File: src/rtl/shift_deserializer.sv
`default_nettype none
// ============================================================================
// Module      : shift_deserializer
// Description : Serial-to-parallel receiver. Assembles N-bit words from a
//               strobed bit stream, with Sync-based word alignment, and hands
//               each completed word to the consumer over a valid/ready
//               handshake. A sticky Overrun flag records dropped words.
// Revision    : 1.0 - initial release
// ============================================================================
module shift_deserializer #(
    parameter int N         = 8,
    parameter bit MSB_FIRST = 1'b1
) (
    input  logic         clk,
    input  logic         reset,
    input  logic         Enable,
    input  logic         Sin,
    input  logic         Sync,
    output logic [N-1:0] Dout,
    output logic         DoutValid,
    input  logic         DoutReady,
    output logic         Busy,
    output logic         Overrun,
    input  logic         ClearOverrun
);

    localparam int                 c_CNT_W = $clog2(N);
    localparam logic [c_CNT_W-1:0] c_ONE   = c_CNT_W'(1);
    localparam logic [c_CNT_W-1:0] c_LAST  = c_CNT_W'(N - 1);

    typedef enum logic [0:0] {
        ST_IDLE = 1'b0,
        ST_RECV = 1'b1
    } state_t;

    state_t               r_state;
    state_t               w_state_nxt;
    logic [c_CNT_W-1:0]   r_cnt;
    logic [c_CNT_W-1:0]   w_cnt_nxt;
    logic [N-1:0]         r_shift;
    logic [N-1:0]         w_shift_nxt;
    logic [N-1:0]         w_shifted;
    logic                 w_complete;
    logic [N-1:0]         r_dout;
    logic                 r_valid;
    logic                 r_overrun;

    // Shift direction; the shifted value doubles as the assembled word on
    // the completing strobe.
    generate
        if (MSB_FIRST) begin : g_msb_first
            assign w_shifted = {r_shift[N-2:0], Sin};
        end else begin : g_lsb_first
            assign w_shifted = {Sin, r_shift[N-1:1]};
        end
    endgenerate

    // Receive state, bit counter and shift register.
    always_ff @(posedge clk or posedge reset) begin
        if (reset) begin
            r_state <= ST_IDLE;
            r_cnt   <= '0;
            r_shift <= '0;
        end else begin
            r_state <= w_state_nxt;
            r_cnt   <= w_cnt_nxt;
            r_shift <= w_shift_nxt;
        end
    end

    // Next-state logic; nothing moves without an Enable strobe.
    always_comb begin
        w_state_nxt = r_state;
        w_cnt_nxt   = r_cnt;
        w_shift_nxt = r_shift;
        w_complete  = 1'b0;
        if (Enable) begin
            w_shift_nxt = w_shifted;
            case (r_state)
                ST_IDLE: begin
                    w_cnt_nxt   = c_ONE;
                    w_state_nxt = ST_RECV;
                end
                ST_RECV: begin
                    if (Sync) begin
                        // Realign: this bit becomes bit 0 of a fresh word.
                        w_cnt_nxt = c_ONE;
                    end else if (r_cnt == c_LAST) begin
                        w_cnt_nxt   = '0;
                        w_state_nxt = ST_IDLE;
                        w_complete  = 1'b1;
                    end else begin
                        w_cnt_nxt = r_cnt + c_ONE;
                    end
                end
                default: begin
                    w_cnt_nxt   = '0;
                    w_state_nxt = ST_IDLE;
                end
            endcase
        end
    end

    // Output word holding register, handshake and sticky overrun.
    always_ff @(posedge clk or posedge reset) begin
        if (reset) begin
            r_dout    <= '0;
            r_valid   <= 1'b0;
            r_overrun <= 1'b0;
        end else begin
            if (w_complete) begin
                if (!r_valid || DoutReady) begin
                    r_dout  <= w_shifted;
                    r_valid <= 1'b1;
                end
            end else if (r_valid && DoutReady) begin
                r_valid <= 1'b0;
            end
            // A drop on the same edge as a clear keeps the flag set.
            if (w_complete && r_valid && !DoutReady) begin
                r_overrun <= 1'b1;
            end else if (ClearOverrun) begin
                r_overrun <= 1'b0;
            end
        end
    end

    assign Dout      = r_dout;
    assign DoutValid = r_valid;
    assign Overrun   = r_overrun;
    assign Busy      = (r_state == ST_RECV);

endmodule
`default_nettype wire
File: config.mk
export PLATFORM = ihp-sg13g2
export DESIGN_NAME = shift_deserializer
export DESIGN_NICKNAME = d
export VERILOG_FILES = /design/src/rtl/shift_deserializer.sv
export SDC_FILE = /design/constraint.sdc
export NUM_CORES = 1
export LEC_CHECK = 0
export ABC_AREA = 1
export BUFFER_PORTS_ARGS = -buffer_cell sg13g2_buf_2
export CAP_MARGIN = 20
export CORE_AREA = 20 20 83 86
export CTS_CLUSTER_DIAMETER = 100
export DETAILED_ROUTE_END_ITERATION = 16
export DIE_AREA = 0 0 103 106
export PLACE_DENSITY_LB_ADDON = 0.05
export SLEW_MARGIN = 0
export SYNTH_ARGS = -nofsm -noshare
export SYNTH_HDL_FRONTEND = slang
export SYNTH_SLANG_ARGS = --single-unit
File: constraint.sdc
create_clock -name clk -period 2.15 [get_ports clk]
set_input_delay 0.3225 -clock clk [delete_from_list [all_inputs] [get_ports clk]]
set_output_delay 0.3225 -clock clk [all_outputs]
set_load 0.1 [all_outputs]
-- Word level (Yosys, flattened, before mapping)
Index checks and enable logic that the tools add are counted.
- word-level logic and storage cells: 35
- input port bits: 7
- register bits: 21
- output and inout port bits: 11
- reductions and logical operators: 10
- equal/unequal tests: 2
- add/sub/neg operators: 1
- bitwise logic cells: 1
- muxes and demuxes: 15
- operators by type and width (operator ; count):
    $mux W1 ; 11
    $mux W3 ; 2
    $pmux W3 S2 ; 1
    $reduce_and A2 Y1 ; 2
    $reduce_bool A2 Y1 ; 2
    $add A3 B1 Y3 const B ; 1
    $eq A3 B3 Y1 const B ; 1
    $logic_and A1 B1 Y1 ; 3
    $logic_not A1 Y1 ; 2
    $ne A2 B1 Y1 const B ; 1
    $pmux W1 S2 ; 1
    $logic_or A1 B1 Y1 ; 1
    $not A1 Y1 ; 1

-- Longest topological paths before layout
Gate-level depths: netlist of run 1.
- word-level depth: 8
- gate-level depth with buffers: 7
- depth with buffers taken out: 6

-- Worst setup path before layout of run 1
OpenSTA, ideal clock, no wires.
- path kind: register to register
- start: register r_state (netlist: Busy)
- end: register r_dout[0] (netlist: Dout[0])
- setup time: 0.119 ns
- slack: 1.104 ns
- clock period less this slack: 1.046 ns
- stages on the path, launching flop included: 5
- required time: 2.031 ns
- path buffers: 0
- arrival time: 0.927 ns
- cell sequence: dfrbpq_1 nand3_1 nor2_2 nand3_1 nand2_1
- cells in the longest elaborated chain, start to end: 3
- RTL lines (what ; RTL line ; source):
    from (decl) ; 36 ; state_t r_state;
    from (signal assigned) ; 65 ; r_state <= w_state_nxt;
    $mux W1 ; 79 ; case (r_state)
    $mux W1 ; 77 ; if (Enable) begin
    $reduce_and A2 Y1 (no source line) ; -- ;
    to (signal assigned) ; 113 ; r_dout <= w_shifted;
    to (decl) ; 44 ; logic [N-1:0] r_dout;
No other way between the ends.
A chain may end at the register's enable or synchronous reset.

-- Worst setup path in the final report of run 1
- start: register r_state (netlist: Busy)
- end: output Busy
- RTL lines (what ; RTL line ; source):
    to (decl) ; 22 ; output logic Busy,
No word-level cell between the ends.

==> results of run 1 <==
[cells in the mapped netlist]
master	n	share of area
nand2b_1	2	0.011
buf_4	1	0.0090
nor2b_1	1	0.0056
dfrbpq_1	21	0.64
buf_2	2	0.011
a21oi_1	7	0.039
nor2_2	2	0.013
nor2_1	2	0.0090
inv_4	1	0.0067
nand2_1	19	0.085
nand3_1	11	0.062
inv_1	9	0.030
nand2_2	2	0.013
mux2_1	5	0.056
o21ai_1	2	0.011
[per-layer routing]
layer,global-route usage,share of wire
Metal4,0,0.0058
Metal5,0,0
Metal2,0.103,0.56
Metal3,0.0563,0.44
[area by class of cell]
type / instances / share of cell area
clock inverters: 3 / 0.00886
clock buffers: 5 / 0.0246
multi-input cells: 53 / 0.269
repair buffers: 23 / 0.107
flip-flops and latches: 21 / 0.558
inverters: 10 / 0.0325
[registers in the layout, indices dropped and copies added, names as in the netlist]
register / cells
DoutValid: 1
r_shift: 7
r_cnt: 3
Overrun: 1
Busy: 1
Dout: 8
[power by group through the flow]
stage | clock network (uW) | logic (uW) | registers (uW)
2_1_floorplan | 0 | 76.4 | 967
3_3_place_gp | 0 | 409 | 722
3_5_place_dp | 0 | 409 | 722
4_1_cts | 142 | 410 | 713
5_1_grt | 159 | 424 | 720
6_report | 137 | 403 | 711
[logic make-up after synthesis]
family | after synthesis | share of synthesized area
flops | 21 | 0.636
buf+inv | 13 | 0.0572
mux | 5 | 0.0561
simple gates | 39 | 0.200
compound gates | 9 | 0.0505
[stage by stage]
stage	cells	setup slack (ns)	power, uW	utilization	cell area (um2)
after floorplan	87	1.10	1040	-	1620
after global placement	107	1.04	1130	0.472	1780
after detailed placement	107	1.03	1130	0.472	1780
after CTS	115	1.14	1260	0.488	1840
after global routing	115	1.09	1300	0.488	1840
final	115	1.16	1250	0.488	1840
[final timing paths]
path,to,slack (ns),cells after the start
setup / recovery,Busy,1.16,1
hold / removal,Overrun$_DFFE_PP0P_,0.28,2
setup reg to reg,Dout[4]$_DFFE_PP0P_,1.23,6
hold reg to reg,Dout[7]$_DFFE_PP0P_,0.29,2
max in group asynchronous,Dout[7]$_DFFE_PP0P_,1.38,3
min in group asynchronous,Dout[2]$_DFFE_PP0P_,0.47,2
==> results.sh, run 1 <==
export IMPL_status="complete, no violations"
export IMPL_wl_metal3_um=1140
export IMPL_cp_start_kind="register"
export IMPL_vias=621
export IMPL_holdWs_ns=0.275
export IMPL_rows=16
export IMPL_final_antenna_net_count=0
export IMPL_vdd_drop_max_v=0.00505
export IMPL_cp_data_required_time_ns=1.83
export IMPL_leakagePower_uw=0.128
export IMPL_cts_made_buffers=5
export IMPL_setup_viol=0
export IMPL_worstReg2RegStart="r_cnt[0]$_DFFE_PP0P_"
export IMPL_period_minus_slack_ns=0.990
export IMPL_cts_resized=0
export IMPL_worstMarginPinSlew_ns=0.227
export IMPL_p_sw_frac=0.356
export IMPL_io_pins=18
export IMPL_numPortBuffers=17
export IMPL_wl_metal4_um=15
export IMPL_slew_headroom=0.910
export IMPL_wl_metal2_um=1440
export IMPL_path_delay_family="flip-flops"
export IMPL_core_area_um2=3770
export IMPL_fp_dieArea_um2=10900
export IMPL_grt_setup_unrepaired="false"
export IMPL_syn_cell_area_um2=1620
export IMPL_cts_tree="built"
export IMPL_finClkSkew_ns=0.00589
export IMPL_cts_hold_buf=0
export IMPL_layout_commonest_cell="buf_2"
export IMPL_multi_input_area_um2=495
export IMPL_antenna_found_initial=0
export IMPL_synth_distinct_cells=15
export IMPL_startpoint="Busy$_DFFE_PP0P_"
export IMPL_dr_pass1_iters=3
export IMPL_grt_start_max_net_pins=9
export IMPL_path_cells="buf_2"
export IMPL_clk_pin_slew_ns=0.07
export IMPL_drt_iter0_markers=13
export IMPL_pwr_share_seq=0.568
export IMPL_finalSetupTns_ns=0
export IMPL_synthCells=87
export IMPL_area_delta_synth_final_pct=14.0
export IMPL_p_switching_uw=445
export IMPL_taps=0
export IMPL_die_h_um=106
export IMPL_routed_wl_um=2600
export IMPL_pwr_share_clk=0.110
export IMPL_cellInternalPower_uw=807
export IMPL_slowest_delay_ns=0.23
export IMPL_root_buffer="buf_2"
export IMPL_path_class="register to output port"
export IMPL_via_per_inst=5.40
export IMPL_ctsHtreeMaxLevel=2
export IMPL_max_freq_ghz=1.01
export IMPL_drcViolationCount=0
export IMPL_synth_seq_cells=21
export IMPL_diodes=0
export IMPL_cp_end_kind="output port"
export IMPL_start_util=0.428
export IMPL_nFillCells=229
export IMPL_layout_nets=121
export IMPL_finalCritPeriodShare=0.461
export IMPL_cts_buffer_depth=2
export IMPL_drive_gt1_frac=0.235
export IMPL_combPwrFrac=0.322
export IMPL_grt_pass1_vias=654
export IMPL_cp_num_buf_inv=1
export IMPL_powerDensity_nw_per_um2=679
export IMPL_slowest_stage="dfrbpq_1"
export IMPL_cts_sinks=21
export IMPL_maxCapViolCount=0
export IMPL_slew_violations=0
export IMPL_ys_warn_count=1
export IMPL_regArea_um2=1030
export IMPL_drv_fanout=0
export IMPL_critPathMaxFanout=4
export IMPL_crit_arrival_ns=0.67
export IMPL_gp_congestion=0.478
export IMPL_grt_ovfl_total=0
export IMPL_hp_class="input port to register"
export IMPL_mostFrequentLayoutCells="buf_2, dfrbpq_1, nand2_1, inv_1, nand3_1"
export IMPL_timing_hold_violations_final=0
export IMPL_syn_nets=94
export IMPL_post_cts_setup_buffer_count=0
export IMPL_grt_use_total=0.0380
export IMPL_clk_latency_ns=0.20
export IMPL_die_width_um=103
export IMPL_ys_seq_area_frac=0.636
export IMPL_wl_per_cell_um=22.6
export IMPL_dp_hpwl_um=1940
export IMPL_grt_pass1_wl_um=4240
export IMPL_avgSynthCellArea_um2=18.6
export IMPL_holdCritStartpoint="ClearOverrun"
Note: power is estimated with default switching activity, not from simulation.
==> run 2, diff against run 1 <==
==> constraint.sdc (replaced) <==
create_clock -name clk -period 0.8 [get_ports clk]
set_input_delay 0.12 -clock clk [delete_from_list [all_inputs] [get_ports clk]]
set_output_delay 0.12 -clock clk [all_outputs]
set_load 0.1 [all_outputs]
==> run 2 against run 1 <==
Hold slack got worse by 0.21 ns; via count rose by 11%; non-clock buffer count is 13 higher; critical path depth grew 5; die area stayed put; sequential power rose to 2.7 times the previous value; worst setup slack got worse by 1.2 ns; critical path type is now register to register; largest power group unchanged; highest routed layer unchanged.
==> results.sh, run 2 (synthesized netlist as in run 1, its figures left out) <==
export IMPL_status="complete, no violations"
export IMPL_clk_latency_ns=0.20
export IMPL_dpl_cell_area_um2=1850
export IMPL_cp_end_kind="register"
export IMPL_vdd_drop_max_v=0.0108
export IMPL_multi_input_area_um2=539
export IMPL_diodes=0
export IMPL_grt_pass1_vias=756
export IMPL_timing_hold_violations_final=0
export IMPL_p_sw_frac=0.356
export IMPL_ff2ff_setup_slack_ns=0.001
export IMPL_fin_area_um2=2060
export IMPL_worstMarginPinSlew_ns=0.223
export IMPL_place_ws_ns=-0.0140
export IMPL_ctsHtreeMaxLevel=2
export IMPL_via_per_inst=5.37
export IMPL_leakagePower_uw=0.118
export IMPL_worstReg2RegStart="r_cnt[0]$_DFFE_PP0P_"
export IMPL_final_antenna_net_count=0
export IMPL_layout_commonest_cell="buf_2"
export IMPL_r2r_cells=6
export IMPL_startpoint="r_cnt[0]$_DFFE_PP0P_"
export IMPL_gp_congestion=0.474
export IMPL_worst_slack_ns=0.00149
export IMPL_cts_made_buffers=5
export IMPL_finClkSkew_ns=0.00644
export IMPL_finalCritPeriodShare=0.998
export IMPL_drcViolationCount=0
export IMPL_cts_tree="built"
export IMPL_p_switching_uw=1250
export IMPL_combPwrFrac=0.341
export IMPL_taps=0
export IMPL_die_h_um=106
export IMPL_cp_start_kind="register"
export IMPL_path_cells="nand2_2, nor2b_2, nand3_1, buf_4, nand2_2, nand2_2"
export IMPL_clk_pin_slew_ns=0.07
export IMPL_nFillCells=222
export IMPL_path_delay_family="simple AND/OR/NAND/NOR gates"
export IMPL_grt_pass1_wl_um=4850
export IMPL_drt_iter0_markers=43
export IMPL_maxCapViolCount=0
export IMPL_root_buffer="buf_2"
export IMPL_wl_per_cell_um=22.9
export IMPL_antenna_found_initial=0
export IMPL_grt_use_total=0.0427
export IMPL_core_area_um2=3770
export IMPL_cp_endpoint="Dout[5]$_DFFE_PP0P_"
export IMPL_slew_headroom=0.911
export IMPL_fp_dieArea_um2=10900
export IMPL_rows=16
export IMPL_pwr_share_clk=0.104
export IMPL_hp_class="input port to register"
export IMPL_grt_setup_unrepaired="true"
export IMPL_dp_hpwl_um=2030
export IMPL_mostFrequentLayoutCells="buf_2, dfrbpq_1, inv_1"
export IMPL_area_delta_synth_final_pct=27.7
export IMPL_routed_wl_um=2930
export IMPL_max_freq_ghz=1.25
export IMPL_grt_start_max_net_pins=9
export IMPL_powerDensity_nw_per_um2=1700
export IMPL_cts_sinks=21
export IMPL_slew_violations=0
export IMPL_die_width_um=103
export IMPL_cp_common_cell="nand2_2"
export IMPL_drive_gt1_frac=0.398
export IMPL_crit_arrival_ns=0.88
export IMPL_pwr_share_seq=0.554
export IMPL_io_pins=18
export IMPL_cp_data_required_time_ns=0.88
export IMPL_cts_buffer_depth=2
export IMPL_hold_depth=2
export IMPL_path_class="register to register"
export IMPL_setup_viol=0
export IMPL_vias=687
export IMPL_r2r_end="Dout[5]$_DFFE_PP0P_"
export IMPL_period_minus_slack_ns=0.799
export IMPL_largest_reg_flops=8
export IMPL_dr_pass1_iters=4
export IMPL_cp_num_buf_inv=1
export IMPL_start_util=0.428
export IMPL_critPathMaxFanout=6
export IMPL_drv_fanout=0
export IMPL_cellInternalPower_uw=2260
export IMPL_slowest_stage="dfrbpq_2"
export IMPL_crit_cells=6
export IMPL_regArea_um2=1040
export IMPL_layout_nets=134
export IMPL_slowest_delay_ns=0.22
export IMPL_numPortBuffers=17
export IMPL_grt_ovfl_total=0
## run 2: changes by cell type in the layout (fill, tap and decap cells not counted), sizes merged
cell  previous run  this run
buf             28        41
## run 2: worst min-delay path by stage
stage                            start             endpoint  slack, ns
after floorplan           ClearOverrun  Overrun$_DFFE_PP0P_       0.20
after global placement    ClearOverrun  Overrun$_DFFE_PP0P_       0.27
after detailed placement  ClearOverrun  Overrun$_DFFE_PP0P_       0.27
after CTS                 ClearOverrun  Overrun$_DFFE_PP0P_       0.06
after global routing      ClearOverrun  Overrun$_DFFE_PP0P_       0.05
final                     ClearOverrun  Overrun$_DFFE_PP0P_       0.07
## run 2: power groups by stage
stage	clock, uW	sequential [uW]	combinational, uW
after floorplan	0	2600	205
after global placement	0	1940	1110
after detailed placement	0	1950	1110
after CTS	379	1940	1180
after global routing	415	1970	1270
final	366	1950	1200
## run 2: through the flow
| step | cells | hold slack (ns) | setup TNS, ns | total power (uW) | util |
|---|---|---|---|---|---|
| 3_5_place_dp | 112 | 0.274 | -0.0140 | 3060 | 0.490 |
| 6_report | 128 | 0.0654 | 0 | 3520 | 0.547 |
| 2_1_floorplan | 87 | 0.201 | -0.572 | 2810 | - |
| 3_3_place_gp | 112 | 0.265 | -0.0503 | 3050 | 0.490 |
| 4_1_cts | 127 | 0.0589 | -0.0433 | 3500 | 0.536 |
| 5_1_grt | 128 | 0.0519 | -0.879 | 3660 | 0.547 |
## run 2: area by class of cell
type,count,area share
Timing Repair Buffer,36,0.178
Multi-Input combinational cell,53,0.261
Sequential cell,21,0.503
Clock inverter,3,0.00791
Inverter,10,0.0290
Clock buffer,5,0.0220
## run 2: metal layers
| layer | vias up | routed length, um | global-route usage | part of all wire |
|---|---|---|---|---|
| Metal1 | 374 | - | - | - |
| Metal2 | 304 | 1700 | 0.119 | 0.58 |
| Metal3 | 9 | 1190 | 0.0609 | 0.41 |
| Metal4 | 0 | 40 | 0 | 0.014 |
| Metal5 | - | 0 | 0 | 0 |
## run 2: what timing repair did
item / CTS / global route
setup buffers: 7 / 1
pin swaps: 9 / 4
endpoints found under the setup margin: 9 / 14
hold buffers: 0 / 0
endpoints found under the hold margin: 0 / 0
resized for setup: 14 / 8
==> run 3, diff against run 2 <==
--- a/config.mk
+++ b/config.mk
@@ -6,12 +6,12 @@
 export NUM_CORES = 1
 export LEC_CHECK = 0
 export ABC_AREA = 1
-export BUFFER_PORTS_ARGS = -buffer_cell sg13g2_buf_2
 export CAP_MARGIN = 20
 export CORE_AREA = 20 20 83 86
 export CTS_CLUSTER_DIAMETER = 100
 export DETAILED_ROUTE_END_ITERATION = 16
 export DIE_AREA = 0 0 103 106
+export DONT_BUFFER_PORTS = 1
 export PLACE_DENSITY_LB_ADDON = 0.05
 export SLEW_MARGIN = 0
 export SYNTH_ARGS = -nofsm -noshare
==> run 3 against run 2 <==
Non-clock buffer count decreased by 8; highest routed layer unchanged; hold slack got worse by 0.049 ns; critical path type unchanged; sequential cell count unchanged; clock skew decreased by 0.0018 ns; sequential share of layout area increased by 1.4 points; sequential power about the same; cell count decreased by 6.3%; clock-buffer cell count unchanged; fmax increased by 3.9%; largest power group unchanged.
==> results.sh, run 3 (synthesized netlist as in run 1, its figures left out) <==
export IMPL_start_util=0.428
export IMPL_hp_class="input port to register"
export IMPL_nFillCells=219
export IMPL_root_buffer="buf_2"
export IMPL_fin_area_um2=2000
export IMPL_cp_common_cell="nand2_1"
export IMPL_die_h_um=106
export IMPL_grt_ovfl_total=0
export IMPL_cts_tree="built"
export IMPL_r2r_cells=6
export IMPL_slowest_delay_ns=0.21
export IMPL_maxCapViolCount=0
export IMPL_drive_gt1_frac=0.325
export IMPL_antenna_found_initial=0
export IMPL_grt_start_max_net_pins=14
export IMPL_path_class="register to register"
export IMPL_timing_hold_violations_final=0
export IMPL_clk_latency_ns=0.20
export IMPL_dr_pass1_iters=4
export IMPL_cp_end_kind="register"
export IMPL_slowest_stage="dfrbpq_2"
export IMPL_startpoint="Busy$_DFFE_PP0P_"
export IMPL_core_area_um2=3770
export IMPL_final_antenna_net_count=0
export IMPL_status="complete, no violations"
export IMPL_regArea_um2=1040
export IMPL_powerDensity_nw_per_um2=1740
export IMPL_diodes=0
export IMPL_vias=641
export IMPL_finClkSkew_ns=0.00463
export IMPL_io_pins=18
export IMPL_drv_fanout=0
export IMPL_routed_wl_um=2620
export IMPL_drt_iter0_markers=15
export IMPL_largest_reg_flops=8
export IMPL_cp_data_required_time_ns=0.89
export IMPL_wl_per_cell_um=21.9
export IMPL_path_cells="nand2_2, nor2_2, nand3_1, buf_4, nand2_1, nand2_1"
export IMPL_cp_start_kind="register"
export IMPL_dpl_cell_area_um2=1810
export IMPL_r2r_end="Dout[7]$_DFFE_PP0P_"
export IMPL_vdd_drop_max_v=0.0183
export IMPL_slew_violations=0
export IMPL_grt_pass1_vias=690
export IMPL_finalCritPeriodShare=0.961
export IMPL_dp_hpwl_um=1980
export IMPL_layout_nets=126
export IMPL_via_per_inst=5.34
export IMPL_drcViolationCount=0
export IMPL_slew_headroom=0.913
export IMPL_ctsHtreeMaxLevel=2
export IMPL_grt_pass1_wl_um=4150
export IMPL_worstMarginPinSlew_ns=0.217
export IMPL_numPortBuffers=0
export IMPL_layout_commonest_cell="dfrbpq_1"
export IMPL_cts_sinks=21
export IMPL_taps=0
export IMPL_grt_setup_unrepaired="true"
export IMPL_critPathMaxFanout=6
export IMPL_setup_viol=0
export IMPL_rows=16
export IMPL_gp_congestion=0.471
export IMPL_clk_pin_slew_ns=0.06
export IMPL_worstReg2RegStart="Busy$_DFFE_PP0P_"
export IMPL_cts_buffer_depth=2
export IMPL_ff2ff_setup_slack_ns=0.03
export IMPL_leakagePower_uw=0.121
export IMPL_multi_input_area_um2=524
export IMPL_max_freq_ghz=1.30
export IMPL_area_delta_synth_final_pct=24.0
export IMPL_die_width_um=103
export IMPL_finalSetupTns_ns=0
export IMPL_fp_dieArea_um2=10900
export IMPL_crit_arrival_ns=0.86
export IMPL_period_minus_slack_ns=0.769
export IMPL_grt_use_total=0.0365
export IMPL_cts_made_buffers=5
export IMPL_mostFrequentLayoutCells="dfrbpq_1, buf_2, inv_1, nand3_1, nand2_1"
export IMPL_cp_endpoint="Dout[7]$_DFFE_PP0P_"
[run 3: cell types whose count changed in the layout (fill, tap and decap cells not counted), sizes merged]
cell	before	now
buf	41	31
dlygate4sd3	0	2
[run 3: stage by stage]
step	setup WS (ns)	total power, uW	utilization	hold slack (ns)	std cells
floorplan	-0.0647	2810	-	0.201	87
global route	-0.0456	3620	0.531	0.00799	120
finish	0.0311	3480	0.531	0.0167	120
detailed placement	-0.00740	3060	0.481	0.207	106
CTS	0.00559	3420	0.502	0.00324	115
global placement	-0.0228	3060	0.481	0.206	106
[run 3: layout make-up]
cell class | instances | area share
inverter | 10 | 0.0299
timing repair buffer | 28 | 0.161
clock inverter | 3 | 0.00814
multi-input combinational | 53 | 0.262
clock buffer | 5 | 0.0226
sequential | 21 | 0.517
[run 3: report_power, final]
group,switching (uW),internal [uW],total (uW)
logic,873,320,1190
clock network,221,136,357
registers,123,1810,1940
[run 3: how the worst min path moves through the flow]
stage                      start                endpoint  slack [ns]  depth (start not counted)
floorplan           ClearOverrun     Overrun$_DFFE_PP0P_        0.20                          1
global placement    ClearOverrun     Overrun$_DFFE_PP0P_        0.21                          1
detailed placement  ClearOverrun     Overrun$_DFFE_PP0P_        0.21                          1
CTS                       Enable  r_shift[3]$_DFFE_PP0P_       0.003                          1
global route                 Sin     Dout[0]$_DFFE_PP0P_       0.008                          2
finish                    Enable  r_shift[2]$_DFFE_PP0P_        0.02                          2
[run 3: repair_timing]
| item | in CTS | in global routing |
|---|---|---|
| resized for setup | 1 | 16 |
| hold endpoints to repair | 1 | 2 |
| pin swaps | 0 | 4 |
| hold buffers | 1 | 1 |
| setup buffers | 0 | 4 |
| endpoints found under the setup margin | 5 | 10 |
[run 3: per-layer routing]
layer	global-route usage	routed length, um	vias to the layer above
Metal5	0	0	-
Metal4	0	12	0
Metal3	0.0589	1120	7
Metal2	0.0920	1490	274
Metal1	-	-	360
[run 3: worst max-delay path: cells and delay by family (launching register included)]
family / cells / cell delay, ns
buf+inv: 1 / 0.13
flops: 1 / 0.21
simple gates: 5 / 0.33
